[src/rtl/uart_tx_param.sv]
// uart_tx_param: parametrised UART transmitter that pops words from a FWFT FIFO and frames them on txd.
// Define UART_TX_CTS_EN to add the active-low cts_n input that gates FIFO pops.
module uart_tx_param #(
    parameter int DATA_BITS = 8,
    parameter int PARITY    = 1,
    parameter int STOP_BITS = 1,
    parameter int DIV_NUM   = 16
) (
    input  logic                 clk_tx,
    input  logic                 rst_n,
`ifdef UART_TX_CTS_EN
    input  logic                 cts_n,
`endif
    input  logic [DATA_BITS-1:0] tx_data,
    input  logic                 fifo_empty,
    output logic                 r_en,
    output logic                 txd,
    output logic                 busy,
    output logic                 tx_done
);
    localparam int BW = (DIV_NUM > 2) ? $clog2(DIV_NUM) : 1;
    localparam int CW = $clog2(DATA_BITS + 1);
    localparam logic [BW-1:0] BAUD_MAX  = BW'(DIV_NUM - 1);
    localparam logic [CW-1:0] DATA_LAST = CW'(DATA_BITS - 1);
    localparam logic [CW-1:0] STOP_LAST = CW'(STOP_BITS - 1);
    localparam logic [2:0] IDLE  = 3'd0;
    localparam logic [2:0] START = 3'd1;
    localparam logic [2:0] DATA  = 3'd2;
    localparam logic [2:0] PAR   = 3'd3;
    localparam logic [2:0] STOP  = 3'd4;

    logic [2:0]           r_state;
    logic [BW-1:0]        r_baud;
    logic [CW-1:0]        r_bit;
    logic [DATA_BITS-1:0] r_shreg;
    logic                 r_par;
    logic                 r_txd;
    logic                 w_cts;
    logic                 w_tick;

`ifdef UART_TX_CTS_EN
    assign w_cts = ~cts_n;
`else
    assign w_cts = 1'b1;
`endif
    assign w_tick  = r_baud == BAUD_MAX;
    // gated by rst_n so the FIFO never loses a word while the transmitter is held in reset
    assign r_en    = rst_n & (r_state == IDLE) & ~fifo_empty & w_cts;
    assign txd     = r_txd;
    assign busy    = r_state != IDLE;
    assign tx_done = (r_state == STOP) & w_tick & (r_bit == STOP_LAST);

    always_ff @(posedge clk_tx) begin
        if (!rst_n) begin
            r_state <= IDLE;
            r_baud  <= '0;
            r_bit   <= '0;
            r_shreg <= '1;
            r_par   <= 1'b1;
            r_txd   <= 1'b1;
        end else begin
            r_baud <= (r_state == IDLE || w_tick) ? '0 : r_baud + 1'b1;
            case (r_state)
                IDLE: if (r_en) begin
                    r_state <= START;
                    r_shreg <= tx_data;
                    r_par   <= (PARITY == 1) ? ~^tx_data : ^tx_data;
                    r_txd   <= 1'b0;
                end
                START: if (w_tick) begin
                    r_state <= DATA;
                    r_txd   <= r_shreg[0];
                    r_shreg <= {1'b1, r_shreg[DATA_BITS-1:1]};
                end
                DATA: if (w_tick) begin
                    if (r_bit == DATA_LAST) begin
                        r_bit   <= '0;
                        r_state <= (PARITY != 0) ? PAR : STOP;
                        r_txd   <= (PARITY != 0) ? r_par : 1'b1;
                    end else begin
                        r_bit   <= r_bit + 1'b1;
                        r_txd   <= r_shreg[0];
                        r_shreg <= {1'b1, r_shreg[DATA_BITS-1:1]};
                    end
                end
                PAR: if (w_tick) begin
                    r_state <= STOP;
                    r_txd   <= 1'b1;
                end
                STOP: if (w_tick) begin
                    r_bit   <= (r_bit == STOP_LAST) ? '0 : r_bit + 1'b1;
                    r_state <= (r_bit == STOP_LAST) ? IDLE : STOP;
                end
                default: r_state <= IDLE;
            endcase
        end
    end
endmodule
[config.mk]
export PLATFORM = asap7
export DESIGN_NAME = uart_tx_param
export DESIGN_NICKNAME = d
export VERILOG_FILES = /design/src/rtl/uart_tx_param.sv
export SDC_FILE = /design/constraint.sdc
export NUM_CORES = 1
export LEC_CHECK = 0
export BUFFER_PORTS_ARGS = -buffer_cell BUFx2_ASAP7_75t_R
export CAP_MARGIN = 20
export CORE_ASPECT_RATIO = 2
export CORE_UTILIZATION = 43
export CORNER = TC
export DETAILED_ROUTE_END_ITERATION = 8
export HOLD_SLACK_MARGIN = 12.0
export PLACE_DENSITY = 0.75
export RECOVER_POWER = 100
export SYNTH_ARGS = -nofsm -noshare
export SYNTH_HDL_FRONTEND = slang
export SYNTH_SLANG_ARGS = --single-unit
[constraint.sdc]
# times in ps, capacitances in fF
create_clock -name clk_tx -period 234 [get_ports clk_tx]
set_input_delay 11.7 -clock clk_tx [delete_from_list [all_inputs] [get_ports clk_tx]]
set_output_delay 11.7 -clock clk_tx [all_outputs]
set_load 1 [all_outputs]
[asap7_excerpts/config.mk]
# Some lines of asap7/config.mk
# The design's config.mk overrides what is set with ?=.
export DONT_USE_CELLS          = *x1p*_ASAP7* *xp*_ASAP7*
export DONT_USE_CELLS          += SDF* ICG*
export MIN_ROUTING_LAYER       ?= M2
export MIN_CLK_ROUTING_LAYER   ?= M4
export MAX_ROUTING_LAYER       ?= M7
[asap7_excerpts/tech.lef]
# Some lines of asap7/lef/asap7_tech_1x_201209.lef
LAYER M2
  TYPE ROUTING ;
  DIRECTION HORIZONTAL ;
  WIDTH 0.018 ;
  PITCH 0.045 0.036 ;
END M2
LAYER M3
  TYPE ROUTING ;
  DIRECTION VERTICAL ;
  PITCH 0.036 ;
  WIDTH 0.018 ;
END M3
LAYER M4
  TYPE ROUTING ;
  DIRECTION HORIZONTAL ;
  PITCH 0.048 ;
  WIDTH 0.024 ;
END M4
LAYER M5
  TYPE ROUTING ;
  DIRECTION VERTICAL ;
  PITCH 0.048 ;
  WIDTH 0.024 ;
END M5
LAYER M6
  TYPE ROUTING ;
  DIRECTION HORIZONTAL ;
  PITCH 0.064 ;
  WIDTH 0.032 ;
END M6
LAYER M7
  TYPE ROUTING ;
  DIRECTION VERTICAL ;
  PITCH 0.064 ;
  WIDTH 0.032 ;
  TYPE ROUTING ;
  DIRECTION VERTICAL ;
END M7
# Some lines of asap7/lef/asap7sc7p5t_28_R_1x_220121a.lef
SITE asap7sc7p5t
  CLASS CORE ;
  SIZE 0.054 BY 0.270 ;
END asap7sc7p5t
[asap7_excerpts/setRC.tcl]
# Some lines of asap7/setRC.tcl
# kohm/um and fF/um, for estimates until the routed wires are extracted.
set_layer_rc -layer M2 -resistance 4.62311E-02 -capacitance 1.84542E-01
set_layer_rc -layer M3 -resistance 3.63251E-02 -capacitance 1.53955E-01
set_layer_rc -layer M4 -resistance 2.03083E-02 -capacitance 1.89434E-01
set_layer_rc -layer M5 -resistance 1.93005E-02 -capacitance 1.71593E-01
set_layer_rc -layer M6 -resistance 1.18619E-02 -capacitance 1.76146E-01
set_layer_rc -layer M7 -resistance 1.25311E-02 -capacitance 1.47030E-01
set_wire_rc -signal -resistance 3.23151E-02 -capacitance 1.73323E-01
set_wire_rc -clock -resistance 5.13971E-02 -capacitance 1.44549E-01
[asap7_excerpts/cells.lib]
/* An excerpt, not the whole library; the values are those that the flow read. It holds, for a
   selection of cell families, the type with the most instances after synthesis. It also covers part
   of the worst setup path after layout. Delay tables are given for some arcs of that path, cut to
   the rows and columns near its slews and loads. Of an arc's conditions, only those that set its
   delay on the path are kept. The other tables are samples, cut to their first index points. Units
   and nominal conditions, the same in each file, are given once. Other cells, attributes and tables
   are omitted. */
/* asap7/lib/NLDM/asap7sc7p5t_AO_RVT_TT_nldm_211120.lib.gz */
library (asap7sc7p5t_AO_RVT_TT_nldm_211120) {
  delay_model : table_lookup;
  capacitive_load_unit (1,ff);
  leakage_power_unit : "1pW";
  time_unit : "1ps";
  voltage_unit : "1V";
  input_threshold_pct_fall : 50;
  input_threshold_pct_rise : 50;
  nom_temperature : 25;
  nom_voltage : 0.7;
  output_threshold_pct_fall : 50;
  output_threshold_pct_rise : 50;
  slew_lower_threshold_pct_fall : 10;
  slew_lower_threshold_pct_rise : 10;
  slew_upper_threshold_pct_fall : 90;
  slew_upper_threshold_pct_rise : 90;
  operating_conditions (PVT_0P7V_25C) {
    process : 1;
    temperature : 25;
    voltage : 0.7;
  }
  lu_table_template (delay_template_7x7_x1) {
    variable_1 : input_net_transition;
    variable_2 : total_output_net_capacitance;
  }
  cell (AO221x2_ASAP7_75t_R) {
    area : 0.16038;
    pin (Y) {
      direction : output;
      function : "(A1 * A2) + (B1 * B2) + (C)";
      timing () {
        related_pin : "C";
        timing_sense : positive_unate;
        timing_type : combinational;
        when : "(A1 * !A2 * B1 * !B2)";
        cell_fall (delay_template_7x7_x1) {
          index_1 ("10, 20");
          index_2 ("2.88, 5.76");
          values ( \
            "41.3602, 47.9695", \
            "43.8206, 50.47" \
          );
        }
      }
    }
    pin (A1) {
      direction : input;
      capacitance : 0.47135;
    }
    pin (A2) {
      direction : input;
      capacitance : 0.437134;
    }
    pin (B1) {
      direction : input;
      capacitance : 0.517559;
    }
    pin (B2) {
      direction : input;
      capacitance : 0.484716;
    }
    pin (C) {
      direction : input;
      capacitance : 0.481283;
    }
  }
}
/* asap7/lib/NLDM/asap7sc7p5t_INVBUF_RVT_TT_nldm_220122.lib.gz */
library (asap7sc7p5t_INVBUF_RVT_TT_nldm_211120) {
  lu_table_template (delay_template_7x7_x1) {
    variable_1 : input_net_transition;
    variable_2 : total_output_net_capacitance;
  }
  cell (BUFx6f_ASAP7_75t_R) {
    area : 0.1458;
    pin (Y) {
      direction : output;
      function : "A";
      timing () {
        related_pin : "A";
        timing_sense : positive_unate;
        timing_type : combinational;
        cell_fall (delay_template_7x7_x1) {
          index_1 ("20, 40");
          index_2 ("2.88, 5.76");
          values ( \
            "21.2604, 23.4789", \
            "27.2737, 29.6023" \
          );
        }
      }
    }
    pin (A) {
      direction : input;
      capacitance : 1.20287;
    }
  }
}
/* asap7/lib/NLDM/asap7sc7p5t_OA_RVT_TT_nldm_211120.lib.gz */
library (asap7sc7p5t_OA_RVT_TT_nldm_211120) {
  lu_table_template (delay_template_7x7_x1) {
    variable_1 : input_net_transition;
    variable_2 : total_output_net_capacitance;
  }
  cell (OA211x2_ASAP7_75t_R) {
    area : 0.11664;
    pin (Y) {
      direction : output;
      function : "(A1 * B * C) + (A2 * B * C)";
      timing () {
        related_pin : "B";
        timing_sense : positive_unate;
        timing_type : combinational;
        when : "(A1 * A2 * C)";
        cell_fall (delay_template_7x7_x1) {
          index_1 ("20, 40");
          index_2 ("1.44, 2.88");
          values ( \
            "40.1358, 44.159", \
            "47.7278, 51.6978" \
          );
        }
      }
    }
    pin (A1) {
      direction : input;
      capacitance : 0.488092;
    }
    pin (A2) {
      direction : input;
      capacitance : 0.516908;
    }
    pin (B) {
      direction : input;
      capacitance : 0.393812;
    }
    pin (C) {
      direction : input;
      capacitance : 0.404454;
    }
  }
}
/* asap7/lib/NLDM/asap7sc7p5t_SEQ_RVT_TT_nldm_220123.lib */
library (asap7sc7p5t_SEQ_RVT_TT_nldm_220123) {
  lu_table_template (delay_template_7x7) {
    variable_1 : input_net_transition;
    variable_2 : total_output_net_capacitance;
  }
  power_lut_template (passive_power_template_7x1) {
    variable_1 : input_transition_time;
  }
  cell (DFFHQNx1_ASAP7_75t_R) {
    area : 0.2916;
    leakage_power () {
      value : 229.737;
    }
    pin (QN) {
      direction : output;
      function : "IQN";
      timing () {
        related_pin : "CLK";
        timing_sense : non_unate;
        timing_type : rising_edge;
        cell_fall (delay_template_7x7) {
          index_1 ("20, 40");
          index_2 ("1.44, 2.88");
          values ( \
            "55.6394, 63.9543", \
            "61.2689, 69.5821" \
          );
        }
      }
    }
    pin (CLK) {
      direction : input;
      capacitance : 0.474736;
      internal_power () {
        when : "(!D * !QN)";
        fall_power (passive_power_template_7x1) {
          index_1 ("5, 10");
          values ( \
            "0.573837, 0.570405" \
          );
        }
      }
    }
    pin (D) {
      direction : input;
      capacitance : 0.558822;
    }
    ff (IQN,IQNN) {
      clocked_on : "CLK";
      next_state : "!D";
    }
  }
}
/* asap7/lib/NLDM/asap7sc7p5t_SIMPLE_RVT_TT_nldm_211120.lib.gz */
library (asap7sc7p5t_SIMPLE_RVT_TT_nldm_211120) {
  cell (AND3x1_ASAP7_75t_R) {
    area : 0.08748;
    leakage_power () {
      value : 100.76;
    }
    pin (Y) {
      direction : output;
      function : "(A * B * C)";
    }
    pin (A) {
      direction : input;
      capacitance : 0.589755;
    }
    pin (B) {
      direction : input;
      capacitance : 0.553015;
    }
    pin (C) {
      direction : input;
      capacitance : 0.55229;
    }
  }
  cell (NAND2x1_ASAP7_75t_R) {
    area : 0.08748;
    leakage_power () {
      value : 91.2355;
    }
    pin (Y) {
      direction : output;
      function : "(!A) + (!B)";
    }
    pin (A) {
      direction : input;
      capacitance : 0.990183;
    }
    pin (B) {
      direction : input;
      capacitance : 0.990331;
    }
  }
}
Yosys cells after proc, flatten, opt, wreduce, memory -nomap -nowiden
Cells that the tools add are included.
{ "totals": {"wordCells": 65, "input_bits": 11, "output_inout_bits": 4, "ff_bits": 21} }
{ "op_classes": {"addsub": 2, "bitwise": 6, "n_reduce_logical": 14, "eq_ne": 13, "mux": 24} }
{ "ops": {"columns": ["op", "count"], "rows": [
  ["$mux W8", 4],
  ["$pmux W8 S3", 1],
  ["$mux W3", 7],
  ["$mux W4", 4],
  ["$pmux W3 S5", 1],
  ["$ne A2 B2 Y1 const B", 7],
  ["$reduce_and A5 Y1", 2],
  ["$add A4 B1 Y4 const B", 2],
  ["$pmux W4 S2", 1],
  ["$reduce_xnor A8 Y1", 1],
  ["$eq A3 B2 Y1 const B", 2],
  ["$reduce_and A6 Y1", 1],
  ["$reduce_bool A3 Y1", 2],
  ["$mux W1", 5],
  ["$and A1 B1 Y1", 4],
  ["$eq A4 B3 Y1 const B", 1],
  ["$eq A4 B4 Y1 const B", 1],
  ["$logic_not A4 Y1", 1],
  ["$pmux W1 S4", 1],
  ["$reduce_bool A4 Y1", 1],
  ["$eq A3 B1 Y1 const B", 1],
  ["$eq A3 B3 Y1 const B", 1],
  ["$logic_not A3 Y1", 1],
  ["$reduce_and A3 Y1", 1],
  ["5 further kinds", 6]
]} }

Depth between registers and ports, before layout
{ "logic_depth": {"depth_word": 5, "depth_mapped": 7, "depth_no_buf": 5} }

Least setup slack after synthesis
No wires, ideal clock.
{ "synth_timing": {"kind": "register to register", "startpoint": "register r_baud[0]", "endpoint": "register r_bit[2]", "t_required_ps": 216.6, "synth_period_minus_slack_ps": 270.3, "setup_ps": 17.4, "n_path_buf": 0, "t_arrival_ps": 252.8, "path_slack_ps": -36.3, "path_stages_with_launch": 6, "cell_sequence": "DFFHQNx1 OR4x1 OR3x1 OR3x1 XOR2x2 AND2x2"} }
{ "synth_between": {"elab_chain_cells": 3, "elab_cells_between_ends": 4, "classes_between": "eq/ne: 3; reduce/logical: 1"} }
{ "synth_rtl": {"columns": ["element", "line_no", "rtl"], "rows": [
  ["start, declared", "33", "logic [BW-1:0] r_baud;"],
  ["start signal, assigned", "62", "r_baud <= (r_state == IDLE || w_tick) ? '0 : r_baud + 1'b1;"],
  ["$eq A4 B4 Y1 (*)", "46", "assign w_tick = r_baud == BAUD_MAX;"],
  ["$ne A2 B2 Y1 (no source line)", null, null],
  ["$reduce_and A3 Y1 (no source line) (*)", null, null],
  ["end signal, assigned", "81", "r_bit <= r_bit + 1'b1;"],
  ["end signal, assigned", "91", "r_bit <= (r_bit == STOP_LAST) ? '0 : r_bit + 1'b1;"],
  ["end, declared", "34", "logic [CW-1:0] r_bit;"]
]} }
Mark *: on every way between the ends. The rest lies on a longest branch, timed or not.
A chain may end at the register's enable or synchronous reset.

Worst setup path after layout
{ "layout_timing": {"startpoint": "register r_state[1]", "endpoint": "register r_shreg[5]"} }
{ "layout_between": {"elab_chain_cells": 5, "elab_cells_between_ends": 12, "classes_between": "eq/ne: 6; mux: 1; bitwise: 2; reduce/logical: 3"} }
{ "layout_rtl": {"columns": ["element", "line_no", "rtl"], "rows": [
  ["start, declared", "32", "logic [2:0] r_state;"],
  ["start signal, assigned", "78", "r_state <= (PARITY != 0) ? PAR : STOP;"],
  ["start signal, assigned", "92", "r_state <= (r_bit == STOP_LAST) ? IDLE : STOP;"],
  ["$logic_not A3 Y1", "48, 63", null],
  ["$and A1 B1 Y1 (2 in a row)", "48", "assign r_en = rst_n & (r_state == IDLE) & ~fifo_empty & w_cts;"],
  ["$ne A2 B2 Y1 (no source line)", null, null],
  ["$reduce_and A5 Y1 (no source line)", null, null],
  ["end signal, assigned", "66", "r_shreg <= tx_data;"],
  ["end signal, assigned", "73", "r_shreg <= {1'b1, r_shreg[DATA_BITS-1:1]};"],
  ["end signal, assigned", "83", "r_shreg <= {1'b1, r_shreg[DATA_BITS-1:1]};"],
  ["end, declared", "35", "logic [DATA_BITS-1:0] r_shreg;"]
]} }
Parallel ways exist; a longest one is shown, timed or not.

Cells and area after synthesis, for the excerpt's cell types
{ "synth_cell_usage": {"columns": ["cell_type", "count", "area_um2"], "rows": [
  ["DFFHQNx1", 21, 6.124],
  ["AND3x1", 14, 1.225],
  ["NAND2x1", 12, 1.050],
  ["OA211x2", 11, 1.283],
  ["BUFx6f", 3, 0.437],
  ["types not in the excerpt (21)", 76, 7.932],
  ["all cells", 137, 18.050]
]} }

Slew, load and delay along the final worst setup path
Extracted parasitics: loads include the wires, and delays are computed at the effective capacitance, not at the whole load.
{ "layout_path_start": {"kind": "register to register", "launch_clk_at_ps": 48.3} }
{ "layout_arcs": {"columns": ["cell_type", "pins", "edges", "input_wire_delay_ps", "in_slew_ps", "load_fF", "arc_delay_ps", "t_out_ps"], "rows": [
  ["DFFHQNx1", "CLK->QN", "rise->fall", 0.0, 37.4, 2.18, 64.7, 113.1],
  ["BUFx6f", "A->Y", "fall->fall", 0.2, 30.9, 5.14, 25.8, 139.1],
  ["AND3x4", "C->Y", "fall->fall", 1.2, 12.5, 2.51, 29.5, 169.7],
  ["AND3x4", "A->Y", "fall->fall", 0.5, 11.5, 2.48, 25.1, 195.3],
  ["AO221x2", "C->Y", "fall->fall", 0.2, 11.3, 4.44, 44.9, 240.4],
  ["OA211x2", "B->Y", "fall->fall", 0.8, 26.5, 1.57, 42.9, 284.1],
  ["OAI21x1", "A2->Y", "fall->rise", 0.2, 15.9, 0.72, 13.1, 297.5]
]} }
{ "layout_path_end": {"t_arrival_ps": 297.5, "t_required_ps": 268.7, "path_slack_ps": -28.8} }

==> flow_summary_export.csv <==
group,metric,value,unit
synthesis,ys_top_cells_by_area,"DFFHQNx1 (34%), OA211x2 (7.1%), XNOR2x2 (7.1%), AND3x1 (6.8%), OAI21x1 (6.5%)",
detailed_routing,wirelength,383,um
detailed_routing,first_pass_iters,2,
synthesis,synth_comb_area_leader,"simple AND/OR/NAND/NOR gates",
critical_path,critPathTopFamily,"compound AO/OA/AOI/OAI gates",
floorplanning,rows,33,
synthesis,syn_area,18.1,sq um
sta,setup_ws,-28.8,ps
sta,tns,-268,ps
critical_path,cp_num_buf_inv,1,
sta,skew,4.91,ps
cts,cts_num_sinks,21,
power,power_density,8550,mW/mm^2
floorplanning,die_h,11.2,um
run_status,violations,"negative setup slack",
synthesis,synth_compound_area_share,22.9,%
synthesis,synthSimpleGateAreaFrac,25.9,%
final_layout,fillers,192,
global_route,grt_pass1_wl,612,um
detailed_routing,wl_m3,229,um
place,gp_congestion,0.522,
detailed_routing,drt.antenna.violating_nets,0,
critical_path,crit_fanout,7,
critical_path,slowest_stage,"DFFHQNx1",
global_route,overflow,0,
detailed_routing,drcViolationCount,0,
sta,max_freq,3810,MHz
synthesis,syn_inst,137,
synthesis,synth_fa_ha_area_share,0,%
hold_path,worst_hold_path_type,"in2reg",
power,irDropWorstVdd,2.91,mV
power,power.total,0.219,mW
cts,cts-root-buf,"BUFx2",
place,place_area,22.6,sq um
detailed_routing,vias,1496,
sta,slew_violations,0,
synthesis,synth-seq-area-share,33.9,%
floorplanning,die_x,6.58,um
place,portBuffers,14,
detailed_routing,wl_per_cell,1.45,um
synthesis,synth_xor_area_share,10.7,%
cts,h-tree-depth,1,
synthesis,ys_types,26,
floorplanning,die_area,73.5,sq um
place,hpwl,270,um
place,place_inst,236,
sta,finalHoldViolCount,0,
synthesis,yosysTopAreaCellShare,33.9,%
synthesis,ys.warnings.count,1,
power,p_leak,26.3,nW
critical_path,worst_path_most_repeated_cell,"AND3x4",
final_layout,final_util,63.3,%
run,maxCapViolCount,0,
global_route,grt_pass1_vias,1469,
run_status,status,"finished with violations",
detailed_routing,wl_m4,27,um
sta,setup_violations,12,
sta,rsz0062_at_grt,"true",
sta,tightest_slew,49.0,ps
critical_path,critPathLaunchType,"flip-flop",
final_layout,fin_cells,264,
detailed_routing,drt_iter0_drc,15,
floorplanning,num_io_pins,15,
sta,post-route-period-util,112,%
cts,tritoncts,"done",
final_layout,final_cell_area,25.6,sq um
synthesis,synth_nets,148,
global_route,grt_max_degree,13,
sta,period_needed,263,ps
synthesis,syn_avg_cell_area,0.132,sq um
final_layout,fin_nets,210,
global_route,grt_usage,6.60,%
floorplanning,core,40.4,sq um
place,dp_slack,-33.4,ps
cts,worstSkewPairLatency,48,ps
floorplanning,initial_core_util,44.7,%
synthesis,ys_seq_elements,21,
sta,holdWs,17.8,ps
detailed_routing,avgViaCountPerCell,5.67,
final_layout,drive_above_1_share,58.6,%
detailed_routing,topRoutingLayerUsed,"M5",
cts,numCtsBuffers,3,
cts,clk_pin_slew,37,ps
critical_path,path_cells,"BUFx6f > AND3x4 > AND3x4 > AO221x2 > OA211x2 > OAI21x1",
critical_path,slowest_delay,65,ps
critical_path,worstSetupPathType,"reg2reg",
synthesis,synth_top_flop_cell,"DFFHQNx1",
critical_path,cp_data_required_time,269,ps
critical_path,crit_path_end_kind,"flip-flop",
cts,clockBufferDepth,2,
sta,slew_headroom,84.7,%
final_layout,area_growth,41.7,%
synthesis,synth_top_cell_by_area,"DFFHQNx1",
final_layout,diodes,0,
critical_path,arrival,298,ps
synthesis,synthArstFlopShare,0,%
detailed_routing,wl_m2,119,um
-- cell type report --
class	count	area, sq um	area share (%)
timing repair buffer	64	5.58	21.8
inverter	10	0.481	1.88
clock buffer	4	0.292	1.14
sequential	21	6.12	23.9
multi-input combinational	99	11.2	43.7
tap	66	1.92	7.53
-- cells in the final DEF, fill, tap and decap left out, drive strengths merged, types with 2 or more instances in the layout --
cell	synthesis	routed
AND2	12	12
AND3	14	14
AO21	2	2
AO32	2	2
AOI21	3	3
BUF	7	68
DFFHQN	21	21
INV	10	10
NAND2	12	12
NOR2	5	5
OA21	4	4
OA211	11	11
OAI21	10	10
OR2	2	2
OR3	3	3
XNOR2	8	8
XOR2	4	4
-- worst register-to-register path: cells and delay by family, from the launching register on --
| family | cells | stage delay (ps) |
|---|---|---|
| compound gates | 3 | 102 |
| simple gates | 2 | 56 |
| buf+inv | 1 | 26 |
| flops | 1 | 65 |
-- path summary, 6_finish.rpt --
kind	from	slack [ps]	to	depth (start not counted)
max	r_state[1]$_SDFFE_PN0P_	-29	r_shreg[5]$_SDFFE_PN1P_	6
min reg2reg	r_shreg[3]$_SDFFE_PN1P_	66	r_shreg[3]$_SDFFE_PN1P_	2
max reg2reg	r_state[1]$_SDFFE_PN0P_	-29	r_shreg[5]$_SDFFE_PN1P_	6
min	tx_data[7]	18	r_shreg[7]$_SDFFE_PN1P_	5
-- synthesized netlist by cell type, types with 2 or more instances --
cell type  count
NOR2x1         5
OA21x2         4
AO32x1         2
BUFx2          3
XNOR2x2        8
AO21x1         2
XOR2x2         4
AND2x2        12
OR3x1          3
OA211x2       11
BUFx6f         3
NAND2x1       12
AND3x1        14
DFFHQNx1      21
OAI21x1       10
INVx1         10
OR2x2          2
AOI21x1        3
-- routing by layer --
| metal | GRT usage, % | vias to the layer above |
|---|---|---|
| M1 | - | 595 |
| M2 | 10.7 | 818 |
| M3 | 16.3 | 73 |
| M4 | 2.27 | 10 |
| M5 | 1.92 | 0 |
| M6 | 0 | 0 |
| M7 | 0 | - |
-- sequential cells by signal, summed over array words and instances (netlist names) --
register  cells
r_baud        4
txd           1
r_par         1
r_bit         4
r_state       3
r_shreg       8
-- cells by family after synthesis --
kind of cell / count (synthesis)
AND/OR/NAND/NOR: 52
buffers and inverters: 17
AO/OA/AOI/OAI: 35
XOR/XNOR: 12
flip-flops: 21
-- report_power, final --
part | switching (mW) | internal (mW)
Combinational | 0.0236 | 0.0316
Sequential | 0.00256 | 0.111
Clock | 0.0324 | 0.0175
-- repair_timing --
item	4_1_cts	5_1_grt
pin swaps	21	13
hold buffers	13	0
gates cloned	1	0
hold endpoints to repair	16	0
setup endpoints to repair	19	17
setup buffers	8	2
gates resized for setup	11	5
No activity file was read; power rests on OpenSTA's default activity.
